File: src/rtl/eth_mac_tx_framer.sv
// Transmit MAC framer: byte-wide AXI-Stream in, GMII out with preamble, SFD, zero pad, CRC-32 FCS and IFG.
// Every GMII output and stat pulse is registered from the next-state logic.
module eth_mac_tx_framer #(
   parameter int MIN_FRAME_BYTES = 60,
   parameter int PREAMBLE_BYTES  = 7,
   parameter int IFG_BYTES       = 12
) (
   input  logic       clk_125mhz,
   input  logic       rst_n,
   input  logic [7:0] s_axis_tdata,
   input  logic       s_axis_tvalid,
   output logic       s_axis_tready,
   input  logic       s_axis_tlast,
   input  logic       s_axis_tuser,
   output logic [7:0] gmii_txd,
   output logic       gmii_tx_en,
   output logic       gmii_tx_er,
   output logic       tx_busy,
   output logic       stat_frame_done,
   output logic       stat_underrun
);

   typedef enum logic [2:0] {
      S_IDLE,
      S_PREAMBLE,
      S_SFD,
      S_DATA,
      S_PAD,
      S_FCS,
      S_IFG,
      S_DROP
   } state_t;

   localparam logic [16:0] MIN_LEN  = 17'(MIN_FRAME_BYTES);
   localparam logic [15:0] PRE_LAST = 16'(PREAMBLE_BYTES - 1);
   localparam logic [15:0] IFG_LAST = 16'(IFG_BYTES - 1);
   localparam logic [31:0] CRC_INIT = 32'hFFFF_FFFF;
   localparam logic [31:0] CRC_POLY = 32'hEDB8_8320;

   // Reflected CRC-32, one byte per call, LSB of the byte first.
   function automatic logic [31:0] crc32_byte(input logic [31:0] crc_in, input logic [7:0] data);
      logic [31:0] c;
      c = crc_in ^ {24'h00_0000, data};
      for (int i = 0; i < 8; i++) begin
         c = c[0] ? ((c >> 1) ^ CRC_POLY) : (c >> 1);
      end
      return c;
   endfunction

   state_t      r_state;
   state_t      w_state_nxt;
   logic [15:0] r_cnt;
   logic [15:0] w_cnt_nxt;
   logic [31:0] r_crc;
   logic [31:0] w_crc_nxt;
   logic [7:0]  r_txd;
   logic [7:0]  w_txd_nxt;
   logic        r_tx_en;
   logic        w_tx_en_nxt;
   logic        r_tx_er;
   logic        w_tx_er_nxt;
   logic        r_frame_done;
   logic        w_frame_done_nxt;
   logic        r_underrun;
   logic        w_underrun_nxt;

   logic [16:0] w_cnt_plus1;
   logic [15:0] w_cnt_sat;
   logic [31:0] w_crc_data;
   logic [31:0] w_crc_pad;

   assign w_cnt_plus1 = {1'b0, r_cnt} + 17'd1;
   assign w_cnt_sat   = (r_cnt == 16'hFFFF) ? r_cnt : w_cnt_plus1[15:0];
   assign w_crc_data  = crc32_byte(r_crc, s_axis_tdata);
   assign w_crc_pad   = crc32_byte(r_crc, 8'h00);

   always_comb begin
      // NOTE: every signal gets a default before the case so no path can infer a latch.
      w_state_nxt      = r_state;
      w_cnt_nxt        = r_cnt;
      w_crc_nxt        = r_crc;
      w_txd_nxt        = 8'h00;
      w_tx_en_nxt      = 1'b0;
      w_tx_er_nxt      = 1'b0;
      w_frame_done_nxt = 1'b0;
      w_underrun_nxt   = 1'b0;

      case (r_state)
         S_IDLE: begin
            if (s_axis_tvalid) begin
               w_state_nxt = S_PREAMBLE;
               w_txd_nxt   = 8'h55;
               w_tx_en_nxt = 1'b1;
               w_cnt_nxt   = 16'd1;
            end
         end
         S_PREAMBLE: begin
            w_txd_nxt   = 8'h55;
            w_tx_en_nxt = 1'b1;
            w_cnt_nxt   = w_cnt_plus1[15:0];
            if (r_cnt >= PRE_LAST) w_state_nxt = S_SFD;
         end
         S_SFD: begin
            w_txd_nxt   = 8'hD5;
            w_tx_en_nxt = 1'b1;
            w_crc_nxt   = CRC_INIT;
            w_cnt_nxt   = 16'd0;
            w_state_nxt = S_DATA;
         end
         S_DATA: begin
            if (s_axis_tvalid) begin
               w_txd_nxt   = s_axis_tdata;
               w_tx_en_nxt = 1'b1;
               w_tx_er_nxt = s_axis_tuser;
               w_crc_nxt   = w_crc_data;
               w_cnt_nxt   = w_cnt_sat;
               if (s_axis_tlast) begin
                  if (w_cnt_plus1 < MIN_LEN) begin
                     w_state_nxt = S_PAD;
                  end else begin
                     w_state_nxt = S_FCS;
                     w_cnt_nxt   = 16'd0;
                  end
               end
            end else begin
               // Source starved mid-frame: poison the frame on the wire and flush the rest.
               w_tx_en_nxt    = 1'b1;
               w_tx_er_nxt    = 1'b1;
               w_underrun_nxt = 1'b1;
               w_state_nxt    = S_DROP;
            end
         end
         S_PAD: begin
            w_tx_en_nxt = 1'b1;
            w_crc_nxt   = w_crc_pad;
            w_cnt_nxt   = w_cnt_plus1[15:0];
            if (w_cnt_plus1 >= MIN_LEN) begin
               w_state_nxt = S_FCS;
               w_cnt_nxt   = 16'd0;
            end
         end
         S_FCS: begin
            w_txd_nxt   = ~r_crc[7:0];
            w_tx_en_nxt = 1'b1;
            w_crc_nxt   = {8'hFF, r_crc[31:8]};
            w_cnt_nxt   = w_cnt_plus1[15:0];
            if (r_cnt[1:0] == 2'd3) begin
               w_frame_done_nxt = 1'b1;
               w_state_nxt      = S_IFG;
               w_cnt_nxt        = 16'd0;
            end
         end
         S_IFG: begin
            w_cnt_nxt = w_cnt_plus1[15:0];
            if (r_cnt >= IFG_LAST) begin
               w_state_nxt = S_IDLE;
               w_cnt_nxt   = 16'd0;
            end
         end
         S_DROP: begin
            if (s_axis_tvalid && s_axis_tlast) begin
               w_state_nxt = S_IFG;
               w_cnt_nxt   = 16'd0;
            end
         end
         default: w_state_nxt = S_IDLE;
      endcase
   end

   always_ff @(posedge clk_125mhz or negedge rst_n) begin
      if (!rst_n) begin
         r_state      <= S_IDLE;
         r_cnt        <= 16'd0;
         r_crc        <= CRC_INIT;
         r_txd        <= 8'h00;
         r_tx_en      <= 1'b0;
         r_tx_er      <= 1'b0;
         r_frame_done <= 1'b0;
         r_underrun   <= 1'b0;
      end else begin
         // NOTE: non-blocking assignments so every register samples the pre-edge values.
         r_state      <= w_state_nxt;
         r_cnt        <= w_cnt_nxt;
         r_crc        <= w_crc_nxt;
         r_txd        <= w_txd_nxt;
         r_tx_en      <= w_tx_en_nxt;
         r_tx_er      <= w_tx_er_nxt;
         r_frame_done <= w_frame_done_nxt;
         r_underrun   <= w_underrun_nxt;
      end
   end

   // Ready is decoded from the state register only, keeping tvalid out of its path.
   assign s_axis_tready   = (r_state == S_DATA) || (r_state == S_DROP);
   assign tx_busy         = (r_state != S_IDLE);
   assign gmii_txd        = r_txd;
   assign gmii_tx_en      = r_tx_en;
   assign gmii_tx_er      = r_tx_er;
   assign stat_frame_done = r_frame_done;
   assign stat_underrun   = r_underrun;

endmodule

File: config.mk
export PLATFORM = ihp-sg13g2
export DESIGN_NAME = eth_mac_tx_framer
export DESIGN_NICKNAME = d
export VERILOG_FILES = /design/src/rtl/eth_mac_tx_framer.sv
export SDC_FILE = /design/constraint.sdc
export NUM_CORES = 1
export LEC_CHECK = 0
export ABC_CLOCK_PERIOD_IN_PS = 2390
export BUFFER_PORTS_ARGS = -buffer_cell sg13g2_buf_4
export CAP_MARGIN = 25
export CELL_PAD_IN_SITES_DETAIL_PLACEMENT = 0
export CELL_PAD_IN_SITES_GLOBAL_PLACEMENT = 2
export CORE_MARGIN = 20
export CORE_UTILIZATION = 41
export CTS_CLUSTER_DIAMETER = 120
export DETAILED_ROUTE_END_ITERATION = 12
export PLACE_DENSITY = 0.93
export SETUP_SLACK_MARGIN = 0.02
export SYNTH_ARGS = -nofsm -noshare
export SYNTH_HDL_FRONTEND = slang
export SYNTH_SLANG_ARGS = --single-unit
File: constraint.sdc
create_clock -name clk_125mhz -period 2.39 [get_ports clk_125mhz]
set_clock_uncertainty 0.2 [all_clocks]
set_input_delay 0.3585 -clock clk_125mhz [delete_from_list [all_inputs] [get_ports clk_125mhz]]
set_output_delay 0.3585 -clock clk_125mhz [all_outputs]
set_load 0.05 [all_outputs]
==> metrics.md, run 1 <==
| Metric | Value |
|---|---|
| Critical path endpoint category | `register` |
| Peak VDD IR | `12.9 mV` |
| Most common cell after layout, fill and taps aside | `xnor2_1` |
| Grt Metal4 use | `0.00151` |
| Slew Limit Fails | `0` |
| ANT cells | `0` |
| Top cells by area, synth | `dfrbpq_1, xnor2_1, o21ai_1, xor2_1, a21oi_1` |
| Clk root buf | `buf_8` |
| Routability congestion estimate | `about 0.53` |
| Setup ws final | `0.321 ns` |
| Metal3 Use GR | `0.126` |
| Sw power | `between 2000 and 3000 uW` |
| Starting Density | `0.422` |
| Outcome | `finished, violations left` |
| Area leader, netlist | `dfrbpq_1` |
| FF-to-FF End | `r_crc[20]$_DFFE_PN1P_` |
| Pin count of the biggest net entering global routing | `17` |
| Wire per inst | `29.8 microns` |
| Worst relative slew slack | `0.815` |
| Clock power frac | `0.185` |
| Post-route cell area | `9950 sq um` |
| Final setup fails | `0` |
| Register area share after synthesis | `0.345` |
| Failing checks | `fanout limit` |
| Combinational power share | `0.524` |
| Fin crit share | `0.866` |
| Post-Syn Instances | `621` |
| Metal2 global-route usage | `0.193` |
| Lkg Pwr | `approximately 0.76 uW` |
| Clock Pin Slew Worst Setup and Hold Paths | `0.03 ns` |
| Share of post-route cells with drive strength above 1 | `0.0759` |
| Worst skew pair latency | `0.30 ns` |
| Crit path kind | `register to register` |
| Fill cells | `1275` |
| DP Cell Count | `about 650` |
| Yosys top cell area share | `0.345` |
| Sw Ratio | `0.395` |
| Crit path max fanout | `8` |
| Drt pass-1 iters | `5` |
| Tot GR Track Use | `0.0782` |
| Hold Startpoint | `s_axis_tuser` |
| Die Span X | `between 150 and 200 microns` |
| Area growth from synthesis to layout | `11.3%` |
| NumNets Final | `686` |
| Post-Layout Cell Count | `approximately 670` |
| Post-DP HPWL | `15.3 mm` |
| Final hold vios | `0` |
| Share of power burned in registers | `0.291` |
| Vias in the first global route | `4622` |
| GR Overflow Total | `0` |
| Post-Place Worst Slack | `approximately 0.26 ns` |
| HP Class | `primary input to register` |
| Critical Path Source Type | `register` |
| RSZ-0062 raised after global routing | `false` |
| Num CTS Buffers | `17` |
| Full die area | `35200 sq um` |
| Initial antenna violation count | `0` |
| Post-route DRC | `0` |
| Total power | `7530 uW` |
| First-pass GRT wire length | `31.7 mm` |
| Tightest Pin Transition | `0.463 ns` |
| Final wirelength | `20.0 mm` |
| Die Ht | `188 microns` |
| Setup TNS | `0 ns` |
| Pins over their fanout limit | `1` |
| TritonCTS clock tree | `built` |
| H-tree levels | `4` |
| Reg2Reg Launch Point | `r_crc[1]$_DFFE_PN1P_` |
| WHS Endpoint | `gmii_tx_er$_DFF_PN0_` |
| FF-to-FF path depth | `6` |
| Synth Cell Area | `8940 sq um` |
| Core area | `21200 sq um` |
| Vias per cell | `6.90` |
| FMAX | `483 MHz` |
| Worst EP arrival | `2.04 ns` |
| Gr busiest metal | `Metal2` |
| Via count | `4637` |
| Syn avg cell area | `~14 sq um` |
| Max_cap viols | `0` |
| Tmin final | `2.07 ns` |
| PwrDens | `757 nW/um^2` |
| PortBufs | `26` |
| Syn Nets | `634` |
| R2r setup slk | `0.32 ns` |
| Internal power | `approximately 4600 uW` |
| IO Pins | `27` |
| Most frequent cells in the layout | `xnor2_1, o21ai_1, dfrbpq_1, buf_1, nand2_1` |
| Rows | `38` |
| Hold Path Depth | `3` |
| Dpl cell area | `9190 sq um` |
| Yosys cell types | `32` |
| Flops & latches, synth | `63` |
| WP data required | `approximately 2.4 ns` |
| Syn. warnings | `1` |
| Hold buffer count at CTS | `0` |
| Bufs on Longest Clock Path | `2` |
| Taps Inserted | `0` |
| Number of routed nets with antenna violations | `0` |
| CTS sink cnt | `63` |
| Initial DRC Count | `~250` |
metrics by stage:
| stage | utilization | hold slack [ns] |
|---|---|---|
| 6_report | 0.470 | 0.0333 |
| 5_1_grt | 0.470 | 0.0102 |
| 4_1_cts | 0.470 | 0.00575 |
| 3_5_place_dp | 0.434 | 0.0974 |
| 3_3_place_gp | 0.434 | 0.0843 |
| 2_1_floorplan | - | 0.0725 |
power groups by stage:
stage	Sequential, uW	Clock [uW]	Combinational [uW]
final	2190	1400	3940
after global routing	2220	1460	4280
after CTS	2190	1420	3870
after detailed placement	2200	0	3830
after global placement	2190	0	3830
after floorplan	2180	0	3010
logic make-up (layout without fill, tap and decap cells):
group,after synthesis,after routing,synth area share
xor+xnor,116,116,0.188
simple gates,190,190,0.184
compound gates,164,164,0.189
mux,4,4,0.00812
flops,63,63,0.345
buf+inv,84,135,0.0844
area by class of cell:
type,instances,area (sq um),share of cell area
timing repair buffer,88,842,0.0846
multi-input combinational,474,5110,0.513
sequential,63,3090,0.310
inverter,29,158,0.0159
clock inverter,1,5.44,0.000547
clock buffer,17,749,0.0753
repair_timing:
action,4_1_cts,5_1_grt
endpoints found under the setup margin,0,2
resized for setup,0,1
setup buffers,0,0
synthesized netlist by cell type, drive strengths merged:
library cell and count:
buf 54, and2 13, a22oi 17, nor4 10, nand3 21, a21oi 42, nor2b 8, or4 2
or2 4, and4 1, nor3 14, nand2b 14, inv 29, o21ai 66, dlygate4sd1 1, mux2 4
dfrbpq 63, nand2 45, nand4 8, a21o 20, a221oi 19, nor2 44, and3 2, xor2 32
nand3b 4, xnor2 84
flip-flops by register name (all words and copies together), names as in the netlist:
| register | flops |
|---|---|
| stat_frame_done | 1 |
| stat_underrun | 1 |
| gmii_txd | 8 |
| gmii_tx_en | 1 |
| r_state | 3 |
| gmii_tx_er | 1 |
| r_cnt | 16 |
| r_crc | 32 |
layer usage:
layer	wire length [microns]	up-vias
Metal1	-	2274
Metal2	9720	2206
Metal3	9330	157
Metal4	966	0
Metal5	0	-
critical path, stage by stage (launching register included):
cell and delay, ns:
dfrbpq_1 0.29, xnor2_1 0.34, xnor2_1 0.36, xor2_1 0.26
xnor2_1 0.22, mux2_1 0.21, nand3b_1 0.05
how the worst max path moves through the flow:
stage | slack, ns | to | startpoint
CTS | 0.23 | r_cnt[13]$_DFFE_PN0P_ | r_cnt[2]$_DFFE_PN0P_
global placement | 0.33 | r_cnt[13]$_DFFE_PN0P_ | r_cnt[2]$_DFFE_PN0P_
finish | 0.32 | r_crc[20]$_DFFE_PN1P_ | r_crc[1]$_DFFE_PN1P_
detailed placement | 0.26 | r_cnt[13]$_DFFE_PN0P_ | r_cnt[2]$_DFFE_PN0P_
floorplan | 0.70 | r_crc[20]$_DFFE_PN1P_ | s_axis_tdata[1]
global route | 0.23 | r_cnt[13]$_DFFE_PN0P_ | r_cnt[2]$_DFFE_PN0P_
Power figures use the tool's default switching activity.
==> run 2, diff against run 1 <==
Settings changed: BUFFER_PORTS_ARGS -buffer_cell sg13g2_buf_4 to not set, CORE_UTILIZATION 41 to 42, DONT_BUFFER_PORTS set to 1, GPL_TIMING_DRIVEN set to 0.
==> run 2 against run 1 <==
Effect of this change: via count rose by 2.9%; sequential cell count did not move; final cell count rose by 0.74%; maximum frequency fell by 7.2%; worst setup slack got worse by 0.16 ns; die area fell by 1.9%; first-iteration DRC count rose by 22%; register-to-register slack got worse by 0.16 ns; hold slack got worse by 0.053 ns; highest routed layer is now Metal5; global-route usage rose by 0.97 points; core utilization rose by 2.2 points; critical path type unchanged; the flow finishes with violations (hold timing, fanout limit).
==> metrics.md, run 2 (same netlist as run 1, synthesis figures left out) <==
| Metric | Value |
|---|---|
| Bufs on Longest Clock Path | `2 (unchanged)` |
| Tot GR Track Use | `0.0879 (+0.00968)` |
| Initial antenna violation count | `0 (unchanged)` |
| Tightest Pin Transition | `0.447 ns (-0.0161 ns)` |
| Max_cap viols | `0 (unchanged)` |
| FF-to-FF path depth | `10 (+4)` |
| Crit path kind | `register to register` |
| CTS sink cnt | `63 (unchanged)` |
| Most used cell, CP | `buf_1` |
| Final wirelength | `22.0 mm (+9.8%)` |
| Crit path max fanout | `8 (unchanged)` |
| First-pass GRT wire length | `33.9 mm (+7.0%)` |
| Worst EP arrival | `2.20 ns (+0.16 ns)` |
| Rows | `37 (-2.6%)` |
| Via count | `4771 (+2.9%)` |
| TritonCTS clock tree | `built` |
| Fin crit share | `0.933 (+0.0671)` |
| Metal4 WL | `1.26 mm (+30%)` |
| Post-CTS sizing | `0 (unchanged)` |
| Post-DP HPWL | `16.1 mm (+5.8%)` |
| Critical Path Source Type | `register` |
| Core area | `20300 sq um (-3.9%)` |
| Post-route DRC | `0 (unchanged)` |
| HP Class | `primary input to async pin` |
| Wl on Metal2 | `9.85 mm (+1.3%)` |
| Critical path endpoint category | `register` |
| Routed Metal3 length | `10.8 mm (+16%)` |
| Share of post-route cells with drive strength above 1 | `0.0547 (-0.0212)` |
| Clock Pin Slew Worst Setup and Hold Paths | `0.03 ns (about the same)` |
| Drt pass-1 iters | `4 (-1)` |
| Tmin final | `2.23 ns (+0.160 ns)` |
| Worst hold slack | `-0.0195 ns (-0.0527 ns)` |
| Max reg flops | `32 (unchanged)` |
| FMAX | `448 MHz (-7.2%)` |
| GR Overflow Total | `0 (unchanged)` |
| Worst path slowest cell | `inv_1` |
| PortBufs | `0 (-100%)` |
| Worst skew pair latency | `0.30 ns (about the same)` |
| Num CTS Buffers | `17 (unchanged)` |
| Final setup fails | `0 (unchanged)` |
| Die Ht | `186 microns (-0.94%)` |
| Outcome | `finished, violations left` |
| Die Span X | `186 microns (-0.94%)` |
| Wire per inst | `32.4 microns (+9.0%)` |
| Pin count of the biggest net entering global routing | `64 (+47)` |
| Setup TNS | `0 ns (unchanged)` |
| Slowest stage delay, CP | `0.26 ns (-0.10 ns)` |
| WP data required | `2.37 ns (about the same)` |
| IO Pins | `27 (unchanged)` |
| Full die area | `34600 sq um (-1.9%)` |
| Starting Density | `0.440 (+0.0171)` |
| Clk root buf | `buf_8` |
| Number of routed nets with antenna violations | `0 (unchanged)` |
| Worst relative slew slack | `0.822 (+0.00641)` |
| RSZ-0062 raised after global routing | `false` |
| H-tree levels | `4 (unchanged)` |
| Taps Inserted | `0 (unchanged)` |
| Pins over their fanout limit | `1 (unchanged)` |
| NumNets Final | `691 (+0.73%)` |
| Slew Limit Fails | `0 (unchanged)` |
| Vias per cell | `7.05 (+2.1%)` |
| ANT cells | `0 (unchanged)` |
| Area growth from synthesis to layout | `12.0%` |
| CP cell instances | `buf_1 > nand2_1 > inv_1 > and2_1 > buf_1 > nor2_1 > buf_1 > buf_1 > a221oi_1 > a21o_1` |
| Failing checks | `hold timing, fanout limit` |
| Most frequent cells in the layout | `xnor2_1, buf_1, o21ai_1, dfrbpq_1, nand2_1` |
| Largest register by flop count | `r_crc` |
| Final hold vios | `31 (+31)` |
| Most common cell after layout, fill and taps aside | `xnor2_1` |
| Vias in the first global route | `4806 (+4.0%)` |
| Routability congestion estimate | `0.499 (-5.1%)` |
| Initial DRC Count | `301 (+22%)` |
-- run 2: cell types whose count changed in the layout (fill, tap and decap cells not counted), sizes merged --
cell and delta:
dlygate4sd1 +1, dlygate4sd3 +4
-- run 2: worst paths after layout --
| path | endpoint | slack (ns) | from |
|---|---|---|---|
| max | r_crc[15]$_DFFE_PN1P_ | 0.16 | r_state[1]$_DFFE_PN0P_ |
| min | r_crc[21]$_DFFE_PN1P_ | -0.02 | rst_n |
| max reg2reg | r_crc[15]$_DFFE_PN1P_ | 0.16 | r_state[1]$_DFFE_PN0P_ |
| min reg2reg | r_crc[12]$_DFFE_PN1P_ | 0.09 | r_crc[12]$_DFFE_PN1P_ |
| max in group asynchronous | r_crc[14]$_DFFE_PN1P_ | 1.49 | rst_n |
| min in group clk_125mhz | gmii_tx_en$_DFF_PN0_ | 0.03 | s_axis_tvalid |
-- run 2: critical path: cells and delay by family, from the launching register on --
family | cells | cell delay (ns)
and+or+nand+nor | 3 | 0.48
buffers and inverters | 5 | 0.94
DFF | 1 | 0.17
AOI/OAI and AO/OA | 2 | 0.33
-- run 2: timing repair --
action,in CTS,in global routing
endpoints found under the hold margin,2,3
hold buffers,2,2
setup buffers,0,5
setup endpoints to repair,0,3
-- run 2: through the flow --
step	cell area (sq um)	hold WS [ns]	std cells	worst slack, ns	utilization
after global placement	8940	0.0857	621	0.266	0.440
after detailed placement	9150	0.0894	650	0.131	0.450
final	10000	-0.0195	677	0.160	0.492
after CTS	9940	0.0102	670	0.105	0.489
after floorplan	8940	0.0725	621	0.696	-
after global routing	10000	0.00863	677	0.0409	0.492
-- run 2: layout make-up --
class,count,area (sq um)
clock buffer,17,749
sequential,63,3090
buffer,55,597
inverter,29,158
fill,1198,10300
multi-input combinational,474,5100
timing repair buffer,38,316
clock inverter,1,5.44
-- run 2: metal layers --
metal,GRT usage,part of all wire
Metal2,0.202,0.45
Metal3,0.154,0.49
Metal4,0.000393,0.057
Metal5,0,0.0021
Power of run 2 is left out: the tool's default activity adds up to more than one toggle a clock period on the data nets, which glitch-free logic cannot reach.
==> run 3, diff against run 2 <==
Settings changed: ABC_AREA set to 1, CORE_UTILIZATION 42 to 41, PLACE_DENSITY 0.93 to 0.94.
==> run 3 against run 2 <==
Effect of this change: the run still ends with hold timing, fanout limit unresolved; core utilization shrank 0.79 points; synthesized cell count increased by 6.6%; area after synthesis fell by 3.0%; sequential cell count did not move; critical path depth down 1; via count decreased by 0.67%; non-clock buffer count decreased by 21; critical path type unchanged.
==> metrics.md, run 3 <==
| Metric | Value |
|---|---|
| Crit path max fanout | `6 (-2)` |
| Post-Syn Instances | `662 (+6.6%)` |
| Flops & latches, synth | `63 (unchanged)` |
| Max reg flops | `32 (unchanged)` |
| Synth Cell Area | `8680 sq um (-3.0%)` |
| Syn avg cell area | `13.1 sq um (-9.0%)` |
| H-tree levels | `4 (unchanged)` |
| ANT cells | `0 (unchanged)` |
| Starting Density | `0.428 (-0.0116)` |
| Post-route DRC | `0 (unchanged)` |
| Drt pass-1 iters | `5 (+1)` |
| Setup TNS | `0 ns (unchanged)` |
| CP cell instances | `buf_1 > xnor2_1 > xnor2_1 > buf_2 > xnor2_1 > xnor2_1 > a21oi_1 > nor2b_1 > o21ai_1` |
| Most common cell after layout, fill and taps aside | `o21ai_1` |
| Worst path slowest cell | `xnor2_1` |
| Most common cell in the synthesized netlist | `o21ai_1` |
| Fin crit share | `0.917 (-0.0162)` |
| Final setup fails | `0 (unchanged)` |
| Final wirelength | `20.9 mm (-4.7%)` |
| Yosys top cell area share | `0.356 (+0.0105)` |
| Most frequent cells in the layout | `o21ai_1, xnor2_1, inv_1, nand2_1, dfrbpq_1` |
| Vias per cell | `6.58 (-6.6%)` |
| Initial antenna violation count | `0 (unchanged)` |
| NumNets Final | `734 (+6.2%)` |
| Crit path kind | `register to register` |
| Initial DRC Count | `271 (-10%)` |
| Die Ht | `185 microns (-0.23%)` |
| Tot GR Track Use | `0.0835 (-0.00433)` |
| IO Pins | `27 (unchanged)` |
| Pins over their fanout limit | `1 (unchanged)` |
| Syn Nets | `675 (+6.5%)` |
| Wire per inst | `29.1 microns (-10%)` |
| Outcome | `finished, violations left` |
| Area growth from synthesis to layout | `13.2%` |
| Rows | `37 (unchanged)` |
| Clk root buf | `buf_8` |
| Num CTS Buffers | `17 (unchanged)` |
| Full die area | `34400 sq um (-0.47%)` |
| Largest register by flop count | `r_crc` |
| Via count | `4739 (-0.67%)` |
| Clock Pin Slew Worst Setup and Hold Paths | `0.03 ns (about the same)` |
| Number of routed nets with antenna violations | `0 (unchanged)` |
| PortBufs | `0 (unchanged)` |
| TritonCTS clock tree | `built` |
| Slowest stage delay, CP | `0.40 ns (+0.14 ns)` |
| Worst relative slew slack | `0.786 (-0.0358)` |
| Share of post-route cells with drive strength above 1 | `0.0569 (+0.00229)` |
| CP Buf/Inv Count | `2 (-3)` |
| Synth cell count leaders | `o21ai_1, inv_1, xnor2_1` |
| RSZ-0062 raised after global routing | `false` |
| Worst EP arrival | `2.16 ns (-0.04 ns)` |
| Bufs on Longest Clock Path | `2 (unchanged)` |
| Die Span X | `185 microns (-0.23%)` |
| CTS sink cnt | `63 (unchanged)` |
| Taps Inserted | `0 (unchanged)` |
| Critical path endpoint category | `register` |
| Tightest Pin Transition | `0.537 ns (+0.0898 ns)` |
| Worst hold slack | `-0.0206 ns (-0.00116 ns)` |
| Dominant synthesized flop cell | `dfrbpq_1` |
| Area leader, netlist | `dfrbpq_1` |
| FMAX | `456 MHz (+1.8%)` |
| Worst skew pair latency | `0.30 ns (about the same)` |
| Max_cap viols | `0 (unchanged)` |
| Failing checks | `hold timing, fanout limit` |
| Final hold vios | `60 (+94%)` |
| Most used cell, CP | `xnor2_1` |
| Cell family with most CP delay | `XOR/XNOR gates` |
| GR Overflow Total | `0 (unchanged)` |
| Core area | `20300 sq um (-0.33%)` |
| First-pass GRT wire length | `32.1 mm (-5.3%)` |
| Vias in the first global route | `4606 (-4.2%)` |
| Syn. warnings | `1 (unchanged)` |
| Critical Path Source Type | `register` |
| Top cells by area, synth | `dfrbpq_1, xnor2_1, o21ai_1, nand2_1, a21oi_1` |
| Pin count of the biggest net entering global routing | `64 (unchanged)` |
| Tmin final | `2.19 ns (-0.0387 ns)` |
| Slew Limit Fails | `0 (unchanged)` |
| WP data required | `2.36 ns (about the same)` |
| Yosys cell types | `29 (-9.4%)` |
| HP Class | `primary input to async pin` |
| Register area share after synthesis | `0.356 (+0.0105)` |
| Routability congestion estimate | `0.482 (-3.5%)` |
| Post-DP HPWL | `15.6 mm (-3.3%)` |
-- run 3: cell types whose count changed after synthesis, moves of 11 or more --
cell,previous run,this run
o21ai_1,66,92
a221oi_1,19,7
nand2_1,45,74
nand3_1,21,40
inv_1,29,78
and2_1,13,2
a21o_1,20,7
-- run 3: worst paths after layout --
check,from,end,slack (ns),cells after the start
setup reg to reg,r_crc[1]$_DFFE_PN1P_,r_crc[19]$_DFFE_PN1P_,0.20,9
setup / recovery,r_crc[1]$_DFFE_PN1P_,r_crc[19]$_DFFE_PN1P_,0.20,9
min in group clk_125mhz,s_axis_tdata[6],gmii_txd[6]$_DFF_PN0_,0.02,2
hold reg to reg,r_cnt[15]$_DFFE_PN0P_,r_cnt[15]$_DFFE_PN0P_,0.11,2
hold / removal,rst_n,r_cnt[9]$_DFFE_PN0P_,-0.02,0
max in group asynchronous,rst_n,r_cnt[11]$_DFFE_PN0P_,1.56,1
-- run 3: cell type report --
cell class / instances / area [sq um]
buffer: 32 / 258
clock buffer: 17 / 749
clock inverter: 1 / 5.44
fill: 1237 / 10500
inverter: 80 / 443
multi-input combinational: 487 / 4900
sequential: 63 / 3090
timing repair buffer: 40 / 374
-- run 3: layer usage --
layer / wire length, microns / global-route usage / vias to the layer above
Metal4: 940 / 0.00263 / 8
Metal1: - / - / 2345
Metal5: 86 / 0.000103 / -
Metal2: 10200 / 0.195 / 2228
Metal3: 9710 / 0.143 / 158
-- run 3: cell families after synthesis --
kind of cell | count (synthesis) | synth area share
simple gates | 222 | 0.214
flops | 63 | 0.356
buf+inv | 112 | 0.0803
xor+xnor | 102 | 0.171
compound gates | 163 | 0.179
-- run 3: what timing repair did --
| action | 4_1_cts | 5_1_grt |
|---|---|---|
| endpoints found under the setup margin | 28 | 42 |
| endpoints found under the hold margin | 6 | 3 |
| resized for setup | 5 | 5 |
| pin swaps | 0 | 5 |
| hold buffers | 6 | 1 |
| setup buffers | 0 | 13 |
-- run 3: metrics by stage --
| step | hold slack [ns] | setup slack (ns) | util | instance area [sq um] | cells |
|---|---|---|---|---|---|
| after global placement | 0.0939 | 0.00107 | 0.428 | 8680 | 662 |
| after detailed placement | 0.0986 | -0.157 | 0.435 | 8820 | 682 |
| final | -0.0206 | 0.199 | 0.484 | 9820 | 720 |
| after floorplan | 0.0777 | 0.519 | - | 8680 | 662 |
| after global routing | 0.0203 | 0.0379 | 0.484 | 9820 | 720 |
| after CTS | 0.00751 | 0.0219 | 0.478 | 9690 | 706 |
Power of run 3 is left out for the same reason.
